$ cat src/rtl/noobs_assert_pkg.sv
// rtl/noobs_assert_pkg.sv - shared state encoding, counter widths and helpers for the assertion event log
package noobs_assert_pkg;

   typedef enum logic [1:0] {
      ST_DISARMED = 2'd0,
      ST_ARMED    = 2'd1,
      ST_TRIPPED  = 2'd2
   } log_state_t;

   localparam int DROP_CNT_W = 8;

   // Index of the lowest set bit; 0 when nothing is set.
   function automatic logic [3:0] lowest_set(input logic [15:0] v);
      logic [3:0] idx;
      idx = '0;
      for (int i = 15; i >= 0; i--) begin
         if (v[i]) idx = 4'(i);
      end
      return idx;
   endfunction

endpackage

$ cat src/rtl/assert_evt_fifo.sv
// rtl/assert_evt_fifo.sv - event FIFO with flush; head reads as zero while empty
module assert_evt_fifo #(
   parameter int WIDTH = 24,
   parameter int DEPTH = 8
) (
   input  logic             clk,
   input  logic             reset_,
   input  logic             flush,
   input  logic             push,
   input  logic [WIDTH-1:0] din,
   input  logic             pop,
   output logic [WIDTH-1:0] dout,
   output logic             full,
   output logic             empty
);

   localparam int AW = $clog2(DEPTH);

   logic [WIDTH-1:0] mem [DEPTH];
   logic [AW:0]      wr_ptr;
   logic [AW:0]      rd_ptr;

   // Extra pointer bit distinguishes full from empty when the indices match.
   assign empty = (wr_ptr == rd_ptr);
   assign full  = (wr_ptr[AW] != rd_ptr[AW]) && (wr_ptr[AW-1:0] == rd_ptr[AW-1:0]);
   assign dout  = empty ? '0 : mem[rd_ptr[AW-1:0]];

   always_ff @(posedge clk or negedge reset_) begin
      if (!reset_) begin
         wr_ptr <= '0;
         rd_ptr <= '0;
      end else if (flush) begin
         wr_ptr <= '0;
         rd_ptr <= '0;
      end else begin
         if (push) wr_ptr <= wr_ptr + (AW+1)'(1);
         if (pop)  rd_ptr <= rd_ptr + (AW+1)'(1);
      end
   end

   always_ff @(posedge clk) begin
      if (push && !flush) mem[wr_ptr[AW-1:0]] <= din;
   end

endmodule

$ cat src/rtl/assert_event_log.sv
// rtl/assert_event_log.sv - timestamped violation event logger; ASSERT_LOG_HALT_EN builds the halt request
module assert_event_log
   import noobs_assert_pkg::*;
#(
   parameter int NUM_SRC = 8,
   parameter int DEPTH   = 8,
   parameter int TS_W    = 16
) (
   input  logic                  clk,
   input  logic                  reset_,
   input  logic                  arm,
   input  logic                  clear,
   input  logic [NUM_SRC-1:0]    viol,
   output logic                  evt_valid,
   input  logic                  evt_ready,
   output logic [NUM_SRC-1:0]    evt_mask,
   output logic [TS_W-1:0]       evt_ts,
   output logic [3:0]            first_src,
   output logic                  tripped,
   output logic                  overflow,
   output logic [DROP_CNT_W-1:0] drop_cnt,
   output logic                  halt_req
);

   localparam int EW = NUM_SRC + TS_W;

   logic [TS_W-1:0]    ts_cnt;
   logic [NUM_SRC-1:0] viol_q;
   logic [NUM_SRC-1:0] rise;
   logic [15:0]        rise_ext;
   logic               primed;
   log_state_t         state;
   log_state_t         state_nxt;
   logic               push_req;
   logic               pop;
   logic               push_ok;
   logic               drop;
   logic               fifo_full;
   logic               fifo_empty;
   logic [EW-1:0]      head;

   // viol_q holds no real history until the first edge after reset.
   assign rise     = primed ? (viol & ~viol_q) : '0;
   assign push_req = arm && (rise != '0) && !clear;
   assign pop      = evt_ready && !fifo_empty && !clear;
   assign push_ok  = push_req && (!fifo_full || pop);
   assign drop     = push_req && fifo_full && !pop;

   always_comb begin
      rise_ext = '0;
      rise_ext[NUM_SRC-1:0] = rise;
   end

   always_ff @(posedge clk or negedge reset_) begin
      if (!reset_) begin
         ts_cnt <= '0;
         viol_q <= '0;
         primed <= 1'b0;
      end else begin
         ts_cnt <= ts_cnt + TS_W'(1);
         viol_q <= viol;
         primed <= 1'b1;
      end
   end

   always_ff @(posedge clk or negedge reset_) begin
      if (!reset_) state <= ST_DISARMED;
      else         state <= state_nxt;
   end

   always_comb begin
      state_nxt = state;
      if (clear) begin
         state_nxt = arm ? ST_ARMED : ST_DISARMED;
      end else if (!arm) begin
         state_nxt = ST_DISARMED;
      end else begin
         case (state)
            ST_DISARMED: state_nxt = ST_ARMED;
            ST_ARMED:    if (push_ok) state_nxt = ST_TRIPPED;
            ST_TRIPPED:  state_nxt = ST_TRIPPED;
            default:     state_nxt = ST_DISARMED;
         endcase
      end
   end

   always_ff @(posedge clk or negedge reset_) begin
      if (!reset_) begin
         tripped   <= 1'b0;
         first_src <= '0;
         overflow  <= 1'b0;
         drop_cnt  <= '0;
      end else if (clear) begin
         tripped   <= 1'b0;
         first_src <= '0;
         overflow  <= 1'b0;
         drop_cnt  <= '0;
      end else begin
         if (state == ST_ARMED && state_nxt == ST_TRIPPED) begin
            tripped   <= 1'b1;
            first_src <= lowest_set(rise_ext);
         end
         if (drop) begin
            overflow <= 1'b1;
            if (drop_cnt != '1) drop_cnt <= drop_cnt + DROP_CNT_W'(1);
         end
      end
   end

   assert_evt_fifo #(
      .WIDTH (EW),
      .DEPTH (DEPTH)
   ) u_fifo (
      .clk   (clk),
      .reset_(reset_),
      .flush (clear),
      .push  (push_ok),
      .din   ({rise, ts_cnt}),
      .pop   (pop),
      .dout  (head),
      .full  (fifo_full),
      .empty (fifo_empty)
   );

   assign evt_valid = !fifo_empty;
   assign evt_mask  = head[EW-1:TS_W];
   assign evt_ts    = head[TS_W-1:0];

`ifdef ASSERT_LOG_HALT_EN
   logic halt_q;

   always_ff @(posedge clk or negedge reset_) begin
      if (!reset_) halt_q <= 1'b0;
      else         halt_q <= (state_nxt == ST_TRIPPED);
   end

   assign halt_req = halt_q;
`else
   assign halt_req = 1'b0;
`endif

endmodule

$ cat config.mk
export PLATFORM = asap7
export DESIGN_NAME = assert_event_log
export DESIGN_NICKNAME = d
export VERILOG_FILES = /design/src/rtl/noobs_assert_pkg.sv /design/src/rtl/assert_evt_fifo.sv /design/src/rtl/assert_event_log.sv
export SDC_FILE = /design/constraint.sdc
export NUM_CORES = 1
export LEC_CHECK = 0
export ABC_AREA = 1
export BUFFER_PORTS_ARGS = -buffer_cell BUFx2_ASAP7_75t_R
export CORE_MARGIN = 2
export CORE_UTILIZATION = 35
export CORNER = WC
export DETAILED_ROUTE_END_ITERATION = 8
export PLACE_DENSITY = 0.54
export SLEW_MARGIN = 20
export SYNTH_ARGS = -nofsm -noshare
export SYNTH_HDL_FRONTEND = slang
export SYNTH_SLANG_ARGS = --single-unit
$ cat constraint.sdc
# times in ps, capacitances in fF
create_clock -name clk -period 495 [get_ports clk]
set_input_delay 49.5 -clock clk [delete_from_list [all_inputs] [get_ports clk]]
set_output_delay 49.5 -clock clk [all_outputs]
set_load 1 [all_outputs]
==> results of run 1 <==
## synth_stat cells, drive strengths merged
| cell type | count |
|---|---|
| BUF | 89 |
| NOR2 | 188 |
| NAND2 | 28 |
| DFFHQN | 192 |
| XNOR2 | 2 |
| AND3 | 9 |
| TIELO | 1 |
| TIEHI | 1 |
| AO21 | 204 |
| OAI21 | 100 |
| AO221 | 48 |
| OA21 | 54 |
| OR2 | 1 |
| AND2 | 11 |
| AOI21 | 65 |
| INV | 197 |
| AND4 | 2 |
| AO22 | 3 |
| AOI211 | 2 |
| DFFASRHQN | 48 |
| NAND3 | 5 |
| OR3 | 8 |
| XOR2 | 15 |
| NOR3 | 1 |
## cells by family (layout without fill, tap and decap cells)
| group | count (synthesis) | in the layout | share of synthesized area [%] |
|---|---|---|---|
| other cells | 2 | 51 | 0.0519 |
| flops | 240 | 240 | 44.0 |
| buf+inv | 286 | 375 | 10.5 |
| compound gates | 476 | 476 | 30.0 |
| xor+xnor | 17 | 17 | 1.62 |
| simple gates | 253 | 254 | 13.8 |
## placed cells by master, fill, tap and decap left out, types with 15 or more instances in the layout
cell type      n
DFFHQNx1     192
NAND2x1       28
BUFx3         31
AOI21x1       65
AO21x1       189
AO221x1       48
OAI21x1      100
XOR2x2        15
BUFx2         84
INVx1        194
OA21x2        54
AO21x2        15
NOR2x1       179
TIEHIx1       49
DFFASRHQNx1   48
BUFx6f        26
## routing by layer
| metal | track usage (%) | vias up | share of wire, % |
|---|---|---|---|
| M6 | 0 | 0 | 0 |
| M5 | 0.945 | 0 | 1.9 |
| M7 | 0 | - | 0 |
| M3 | 13.7 | 448 | 48 |
| M4 | 1.30 | 61 | 6.7 |
| M1 | - | 4353 | - |
| M2 | 16.5 | 6317 | 43 |
## path summary, 6_finish.rpt
path	start	endpoint	depth (start not counted)
min in group clk	arm	state[1]	4
max	u_fifo.rd_ptr[0]	evt_ts[6]	8
min	reset_	state[0]	4
max in group asynchronous	reset_	viol_q[2]	4
min reg2reg	first_src[0]	first_src[0]	1
max reg2reg	u_fifo.rd_ptr[0]	u_fifo.wr_ptr[0]	7
## registers in the layout, summed over array words and instances, names as in the netlist
| signal | count |
|---|---|
| drop_cnt | 8 |
| first_src | 3 |
| overflow | 1 |
| primed | 1 |
| state | 2 |
| tripped | 1 |
| ts_cnt | 16 |
| u_fifo.mem | 192 |
| u_fifo.rd_ptr | 4 |
| u_fifo.wr_ptr | 4 |
| viol_q | 8 |
## cell type report
type	count	area, µm²	area share (%)
Clock inverter	2	0.175	0.0931
Tap cell	160	4.67	2.48
Timing Repair Buffer	150	14.4	7.65
Multi-Input combinational cell	747	76.7	40.8
Inverter	197	8.73	4.65
Tie cell	51	2.23	1.19
Clock buffer	26	6.78	3.61
Sequential cell	240	74.2	39.5
## power by group through the flow
stage / clock network [W] / logic, W / registers (W)
final: 0.000389 / 0.000183 / 0.000486
after floorplan: 0 / 0.000142 / 0.000497
after detailed placement: 0 / 0.000171 / 0.000499
after CTS: 0.000394 / 0.000182 / 0.000486
after global routing: 0.000409 / 0.000194 / 0.000487
after global placement: 0 / 0.000171 / 0.000499
## through the flow
step	instances	setup slack (ps)	util, %	setup TNS, ps
final	1573	-75.6	39.8	-1678
after global routing	1573	-91.7	39.8	-2078
after CTS	1569	-74.6	39.6	-1645
after detailed placement	1504	17.2	37.3	0
after global placement	1504	19.1	37.3	0
after floorplan	1323	5.98	-	0
## timing repair
item                       in CTS  in global routing
gates cloned                    4                  2
setup endpoints to repair      25                 74
pin swaps                       1                 11
hold buffers                   31                  0
hold endpoints to repair       34                  0
resized for setup              46                 20
setup buffers                   2                  2
## worst min-delay path, delay by kind of cell
kind | cells | cell delay, ps
buffers and inverters | 4 | 123
==> impl_metrics.csv, run 1 <==
group,metric,value,unit
sta,max_freq,1750,MHz
routing,dr_total_vias,11179,
die,die_area,673,µm²
cells_and_area,nFillCells,2304,
worst_setup_path,crit_family,"buffers and inverters",
run,maxCapViolations,0,
logic_synthesis,synthCells,1274,
logic_synthesis,synthDistinctLibCells,34,
power_and_ir_drop,clockPowerShare,36.8,%
cells_and_area,design_area,188,µm²
routing,totalWireLength,3850,µm
cells_and_area,drive_gt1_share,20.5,%
power_and_ir_drop,swShare,25.7,%
clock_network,cts_buffers,16,
grt,grt_pass1_vias,9991,
outcome,status,"finished with violations",
sta,worst_slew_pin_slew,188,ps
placed_design,globalplace.congestion,0.552,
placed_design,placed_area,176,µm²
worst_setup_path,critPathRequiredTime,446,ps
logic_synthesis,synth-seq-cells,240,
sta,skew,10.8,ps
sta,finalWorstSetupSlack,-75.6,ps
sta,fin_crit,571,ps
logic_synthesis,synth_top_area_cell,"DFFHQNx1",
logic_synthesis,yosysWarningCount,1,
die,rows,80,
worst_setup_path,worstPathMaxFanout,9,
grt,grt_max_degree,50,
routing,wl_m2,1670,µm
power_and_ir_drop,intPower,0.000783,W
worst_hold_path,hp-class,"input port to async pin",
placed_design,io_buffers,50,
worst_setup_path,cp_cell_sequence,"BUFx10, INVx5, NOR2x2, BUFx6f, AO221x1, OA21x2, OA21x2, BUFx3",
power_and_ir_drop,pwr-share-seq,46.0,%
clock_network,cts-root-buf,"BUFx8",
power_and_ir_drop,power_density,5630,nW/µm²
outcome,violations,"negative setup slack",
die,start_util,35.7,%
power_and_ir_drop,irDropWorstVdd,3160,µV
die,fp.dieH,25.9,µm
routing,m4RoutedLength,259,µm
sta,finalHoldViolCount,0,
worst_setup_path,cpPeakStageDelay,109,ps
power_and_ir_drop,finalPower,0.00106,W
logic_synthesis,yosysSeqAreaShare,44.0,%
worst_setup_path,critPathSlowestCell,"DFFASRHQNx1",
power_and_ir_drop,combPwrFrac,17.3,%
die,fp.coreArea,472,µm²
power_and_ir_drop,p_sw,0.000272,W
cells_and_area,fin_nets,1416,
sta,finalMaxSlewViolations,0,
clock_network,clk_pin_slew,22,ps
worst_setup_path,cp-start-kind,"register",
clock_network,cts_max_level,1,
sta,max-slew-margin-rel,41.1,%
placed_design,hpwl,2420,µm
worst_setup_path,criticalPathCategory,"register to output port",
grt,grt_pass1_wl,5750,µm
die,fp.dieW,25.9,µm
die,pin_count,53,
routing,drt_first_pass_iters,4,
clock_network,clk_latency,120,ps
sta,min_period_over_period,115,%
clock_network,clk_path_buf_depth,3,
cells_and_area,antenna_cells,0,
worst_setup_path,cp_common_cell,"OA21x2",
routing,ant_nets,0,
routing,route.detailed.drc,0,
sta,rsz0062_at_grt,"true",
logic_synthesis,avgSynthCellArea,0.132,µm²
worst_setup_path,worstSetupEndpointType,"output port",
worst_setup_path,rrSetupSlack,21,ps
logic_synthesis,synth_area_leaders,"DFFHQNx1 33%, DFFASRHQNx1 11%, AO21x1 9.8%",
worst_setup_path,critical_path_arrival,521,ps
clock_network,numClockSinks,240,
logic_synthesis,yosys.area.top_type_share,33.2,%
power_and_ir_drop,leakage,2430,nW
clock_network,cts_tree,"done",
worst_setup_path,critPathBufInv,4,
grt,grt_overflow_total,0,
sta,final-setup-viol-count,24,
grt,grt_usage,6.70,%
cells_and_area,syn_to_final_growth,11.5,%
routing,wl_per_cell,2.45,µm
routing,vias_per_cell,7.11,
sta,fin_hold_ws,9.07,ps
routing,m3_length,1850,µm
routing,first_iter_violations,234,
logic_synthesis,syn_area,168,µm²
Note: power is estimated with default switching activity, not from simulation.
==> inputs of run 2 (changes only) <==
- PLACE_DENSITY: 0.54 -> 0.52
- clock period: 495 -> 690 ps (I/O delays scaled with it)
==> impl_metrics.csv, run 2 (synthesis results as in run 1) <==
group,metric,value,unit
routing,wl_per_cell,2.26,µm
sta,max_freq,1510,MHz
placed_design,hpwl,2220,µm
cells_and_area,design_area,181,µm²
routing,first_iter_violations,213,
die,rows,80,
cells_and_area,antenna_cells,0,
power_and_ir_drop,intPower,0.000532,W
worst_setup_path,criticalPathCategory,"register to output port",
worst_setup_path,reg2reg_from,"primed",
run,maxCapViolations,0,
clock_network,cts-root-buf,"BUFx8",
power_and_ir_drop,irDropWorstVdd,2370,µV
outcome,status,"completed",
sta,worst_slew_pin_slew,210,ps
die,fp.dieH,25.9,µm
worst_hold_path,whs_endpoint,"viol_q[3]",
power_and_ir_drop,clockPowerShare,34.9,%
sta,final-setup-viol-count,0,
worst_setup_path,worstPathMaxFanout,51,
power_and_ir_drop,swShare,26.2,%
grt,grt_pass1_vias,9719,
grt,use_m3,12.1,%
power_and_ir_drop,leakage,2200,nW
worst_hold_path,holdPathStages,3,
worst_hold_path,hp-class,"input port to register",
clock_network,numClockSinks,240,
sta,rsz0062_at_grt,"false",
worst_setup_path,critPathRequiredTime,621,ps
worst_setup_path,rrSetupSlack,127,ps
worst_setup_path,r2r_end,"u_fifo.mem[7][9]",
power_and_ir_drop,combPwrFrac,16.8,%
routing,ant_nets,0,
cells_and_area,drive_gt1_share,18.0,%
cells_and_area,layout_commonest_cell,"INVx1",
grt,grt_pass1_wl,5340,µm
clock_network,clk_pin_slew,22,ps
sta,finalHoldViolCount,0,
grt,grt_max_degree,52,
cells_and_area,fin_nets,1373,
worst_hold_path,min-delay-start,"viol[3]",
routing,dr_total_vias,10668,
clock_network,clk_latency,121,ps
clock_network,cts_setup_buffers,0,
die,start_util,35.7,%
cells_and_area,syn_to_final_growth,7.62,%
grt,grt_usage,6.10,%
sta,skew,11.6,ps
clock_network,cts_tree,"done",
sta,finalWorstSetupSlack,29.1,ps
cells_and_area,largest_reg_flops,192,
cells_and_area,final_core_util,38.4,%
sta,tns,0,ps
clock_network,cts_buffers,16,
sta,min_period_over_period,95.8,%
die,fp.dieW,25.9,µm
sta,finalMaxSlewViolations,0,
routing,totalWireLength,3450,µm
power_and_ir_drop,p_sw,0.000190,W
die,pin_count,53,
grt,grt_overflow_total,0,
cells_and_area,final_cell_mix,"193 x INVx1, 192 x DFFHQNx1, 189 x AO21x1",
routing,route.detailed.drc,0,
placed_design,placed_area,173,µm²
clock_network,clk_path_buf_depth,3,
worst_setup_path,cp-start-kind,"register",
routing,drt_first_pass_iters,4,
clock_network,cts_max_level,1,
worst_setup_path,reg2reg_depth,8,
die,die_area,673,µm²
worst_setup_path,worstSetupEndpointType,"output port",
worst_setup_path,critical_path_arrival,592,ps
sta,max-slew-margin-rel,34.3,%
placed_design,io_buffers,50,
grt,top_usage_layer,"M2",
power_and_ir_drop,pwr-share-seq,48.3,%
die,fp.coreArea,472,µm²
power_and_ir_drop,finalPower,0.000724,W
grt,m4_usage,1.41,%
routing,vias_per_cell,6.97,
placed_design,globalplace.congestion,0.549,
power_and_ir_drop,power_density,3990,nW/µm²
placed_design,place_ws,132,ps
grt,grt_use_m2,15.2,%
sta,fin_crit,661,ps
worst_setup_path,startpoint,"u_fifo.rd_ptr[0]",
==> run 2: changes by cell type in the layout (fill, tap and decap cells not counted), sizes merged <==
cell,previous run,this run
BUF,176,134
NAND2,29,28
==> run 2: worst max path at each step <==
stage | end | depth (start not counted)
global placement | evt_mask[0] | 7
CTS | evt_mask[7] | 5
floorplan | u_fifo.mem[1][22] | 9
finish | evt_ts[12] | 7
detailed placement | evt_ts[12] | 7
global route | evt_ts[12] | 7
==> run 2: area by class of cell <==
type | instances | area [µm²]
clock buffer | 26 | 5.98
clock inverter | 2 | 0.160
fill | 2294 | 291
inverter | 197 | 8.75
multi-input combinational | 746 | 76.5
sequential | 240 | 74.2
tap | 160 | 4.67
tie | 51 | 2.23
timing repair buffer | 108 | 8.79
==> run 2: timing repair <==
| action | CTS | global route |
|---|---|---|
| hold endpoints to repair | 43 | 3 |
| hold buffers | 21 | 3 |
| setup endpoints to repair | 3 | 20 |
| pin swaps | 0 | 0 |
| resized for setup | 1 | 4 |
==> run 2: critical path, stage by stage, from the launching register on <==
cell         delay [ps]
DFFASRHQNx1         119
BUFx8                83
NOR2x1               33
BUFx4f               66
AO221x1              60
OA21x2               33
OA21x2               31
BUFx2                27
==> run 2: power by group through the flow <==
stage	Combinational [W]	Sequential [W]	Clock, W
final	0.000122	0.000349	0.000253
after global routing	0.000130	0.000350	0.000267
after CTS	0.000123	0.000350	0.000258
after detailed placement	0.000121	0.000359	0
after global placement	0.000121	0.000359	0
after floorplan	0.000102	0.000357	0
==> run 2: routing by layer <==
metal | part of all wire (%) | routed length (µm)
M5 | 1.9 | 64
M7 | 0 | 0
M4 | 5.6 | 193
M2 | 46 | 1570
M6 | 0 | 0
M3 | 47 | 1620
==> run 2: through the flow <==
step | hold WS (ps) | cells
after floorplan | 40.8 | 1323
after global placement | 79.0 | 1476
after detailed placement | 79.2 | 1478
after CTS | 0.301 | 1527
after global routing | 0.975 | 1530
final | 7.24 | 1530
==> inputs of run 3 (changes only) <==
- GPL_TIMING_DRIVEN: default -> 0
- MAX_ROUTING_LAYER: default -> M5
==> impl_metrics.csv, run 3 (synthesis results as in run 1) <==
group,metric,value,unit
outcome,status,"completed",
cells_and_area,final_core_util,39.9,%
cells_and_area,syn_to_final_growth,11.8,%
worst_setup_path,worstPathMaxFanout,10,
clock_network,clk_pin_slew,22,ps
cells_and_area,fin_nets,1435,
die,start_util,35.7,%
placed_design,io_buffers,49,
sta,finalWorstSetupSlack,19.3,ps
routing,wl_m2,1820,µm
clock_network,cts_buffers,16,
die,rows,80,
cells_and_area,layout_commonest_cell,"INVx1",
grt,grt_max_degree,22,
placed_design,place_ws,114,ps
run,maxCapViolations,0,
placed_design,globalplace.congestion,0.593,
worst_setup_path,cp-start-kind,"register",
grt,grt_usage,9.43,%
worst_setup_path,rrSetupSlack,137,ps
worst_hold_path,hp-class,"input port to async pin",
routing,vias_per_cell,7.07,
cells_and_area,drive_gt1_share,21.4,%
power_and_ir_drop,leakage,2410,nW
sta,skew,12.8,ps
routing,ant_nets,0,
die,pin_count,53,
sta,worst_slew_pin_slew,149,ps
routing,wl_per_cell,2.60,µm
routing,totalWireLength,4140,µm
worst_setup_path,critPathBufInv,2,
worst_setup_path,crit_end,"evt_mask[6]",
sta,rsz0062_at_grt,"false",
grt,grt_pass1_vias,10143,
clock_network,cts_setup_buffers,0,
grt,grt_pass1_wl,6080,µm
worst_setup_path,cpPeakStageDelay,131,ps
worst_setup_path,critPathSlowestCell,"DFFASRHQNx1",
cells_and_area,final_cell_mix,"196 x INVx1, 192 x DFFHQNx1, 189 x AO21x1",
die,fp.dieW,25.9,µm
worst_setup_path,path_depth,7,
worst_setup_path,critPathRequiredTime,621,ps
cells_and_area,antenna_cells,0,
cells_and_area,design_area,188,µm²
grt,grt_overflow_total,0,
routing,route.detailed.drc,0,
clock_network,cts-root-buf,"BUFx8",
cells_and_area,final-seq-area,74.2,µm²
sta,min_period_over_period,97.2,%
sta,finalMaxSlewViolations,0,
sta,final-setup-viol-count,0,
placed_design,placed_area,179,µm²
worst_setup_path,cp_cell_sequence,"XOR2x2, NOR2x2, NAND3x2, BUFx2, OA21x2, OA21x2, BUFx2",
power_and_ir_drop,power_density,4000,nW/µm²
die,fp.dieH,25.9,µm
sta,fin_hold_ws,14.1,ps
worst_setup_path,r2r_end,"u_fifo.mem[1][10]",
clock_network,numClockSinks,240,
worst_setup_path,crit_family,"flip-flops",
worst_setup_path,critical_path_arrival,602,ps
routing,dr_total_vias,11259,
clock_network,cts_max_level,1,
cells_and_area,multi_input_area,76.7,µm²
cells_and_area,largest_reg_flops,192,
sta,finalHoldViolCount,0,
cells_and_area,nFillCells,2404,
power_and_ir_drop,irDropWorstVdd,2440,µV
die,fp.coreArea,472,µm²
routing,drt_first_pass_iters,4,
routing,m4RoutedLength,234,µm
clock_network,clk_latency,122,ps
worst_setup_path,startpoint,"u_fifo.rd_ptr[1]",
routing,m3_length,2030,µm
routing,first_iter_violations,227,
worst_setup_path,worstSetupEndpointType,"output port",
worst_setup_path,reg2reg_depth,9,
worst_setup_path,reg2reg_from,"primed",
clock_network,cts_tree,"done",
sta,fin_crit,671,ps
die,die_area,673,µm²
placed_design,hpwl,2920,µm
sta,tns,0,ps
sta,max-slew-margin-rel,53.5,%
worst_setup_path,criticalPathCategory,"register to output port",
sta,max_freq,1490,MHz
clock_network,clk_path_buf_depth,3,
## run 3: per-layer routing
metal / GRT usage (%) / vias up / share of wire [%]
M7: - / - / 0
M6: - / 0 / 0
M5: 0.792 / 0 / 1.4
M4: 1.62 / 50 / 5.6
M3: 15.0 / 390 / 49
M2: 17.6 / 6430 / 44
M1: - / 4389 / -
## run 3: metrics by stage
stage / instances / total power [W]
floorplan: 1323 / 0.000459
global placement: 1532 / 0.000485
detailed placement: 1534 / 0.000485
CTS: 1590 / 0.000759
global route: 1592 / 0.000777
finish: 1592 / 0.000754
## run 3: worst min path at each step
stage                   to  cells past startpoint
6_report       drop_cnt[2]                      4
3_5_place_dp     viol_q[7]                      1
4_1_cts          viol_q[1]                      3
5_1_grt        drop_cnt[2]                      4
2_1_floorplan  drop_cnt[0]                      0
3_3_place_gp     viol_q[7]                      1
## run 3: tightest hold or removal path, delay by kind of cell
family / cells / cell delay, ps
buf+inv: 4 / 102
## run 3: area by class of cell
cell class / instances / area share [%]
Inverter: 197 / 4.60
Tap cell: 160 / 2.48
Timing Repair Buffer: 81 / 3.28
Buffer: 89 / 4.77
Tie cell: 51 / 1.18
Sequential cell: 240 / 39.4
Clock inverter: 4 / 0.147
Clock buffer: 24 / 3.48
Multi-Input combinational cell: 746 / 40.7
## run 3: report_power, final
part           total (W)  internal [W]  leakage, nW  switching (W)
Combinational   0.000129     0.0000622         1580      0.0000654
Sequential      0.000349      0.000335          687      0.0000136
Clock           0.000276      0.000158          145       0.000118
## run 3: repair_timing
item,CTS,global route
endpoints found under the hold margin,36,2
endpoints found under the setup margin,19,0
hold buffers,28,2
resized for setup,1,0
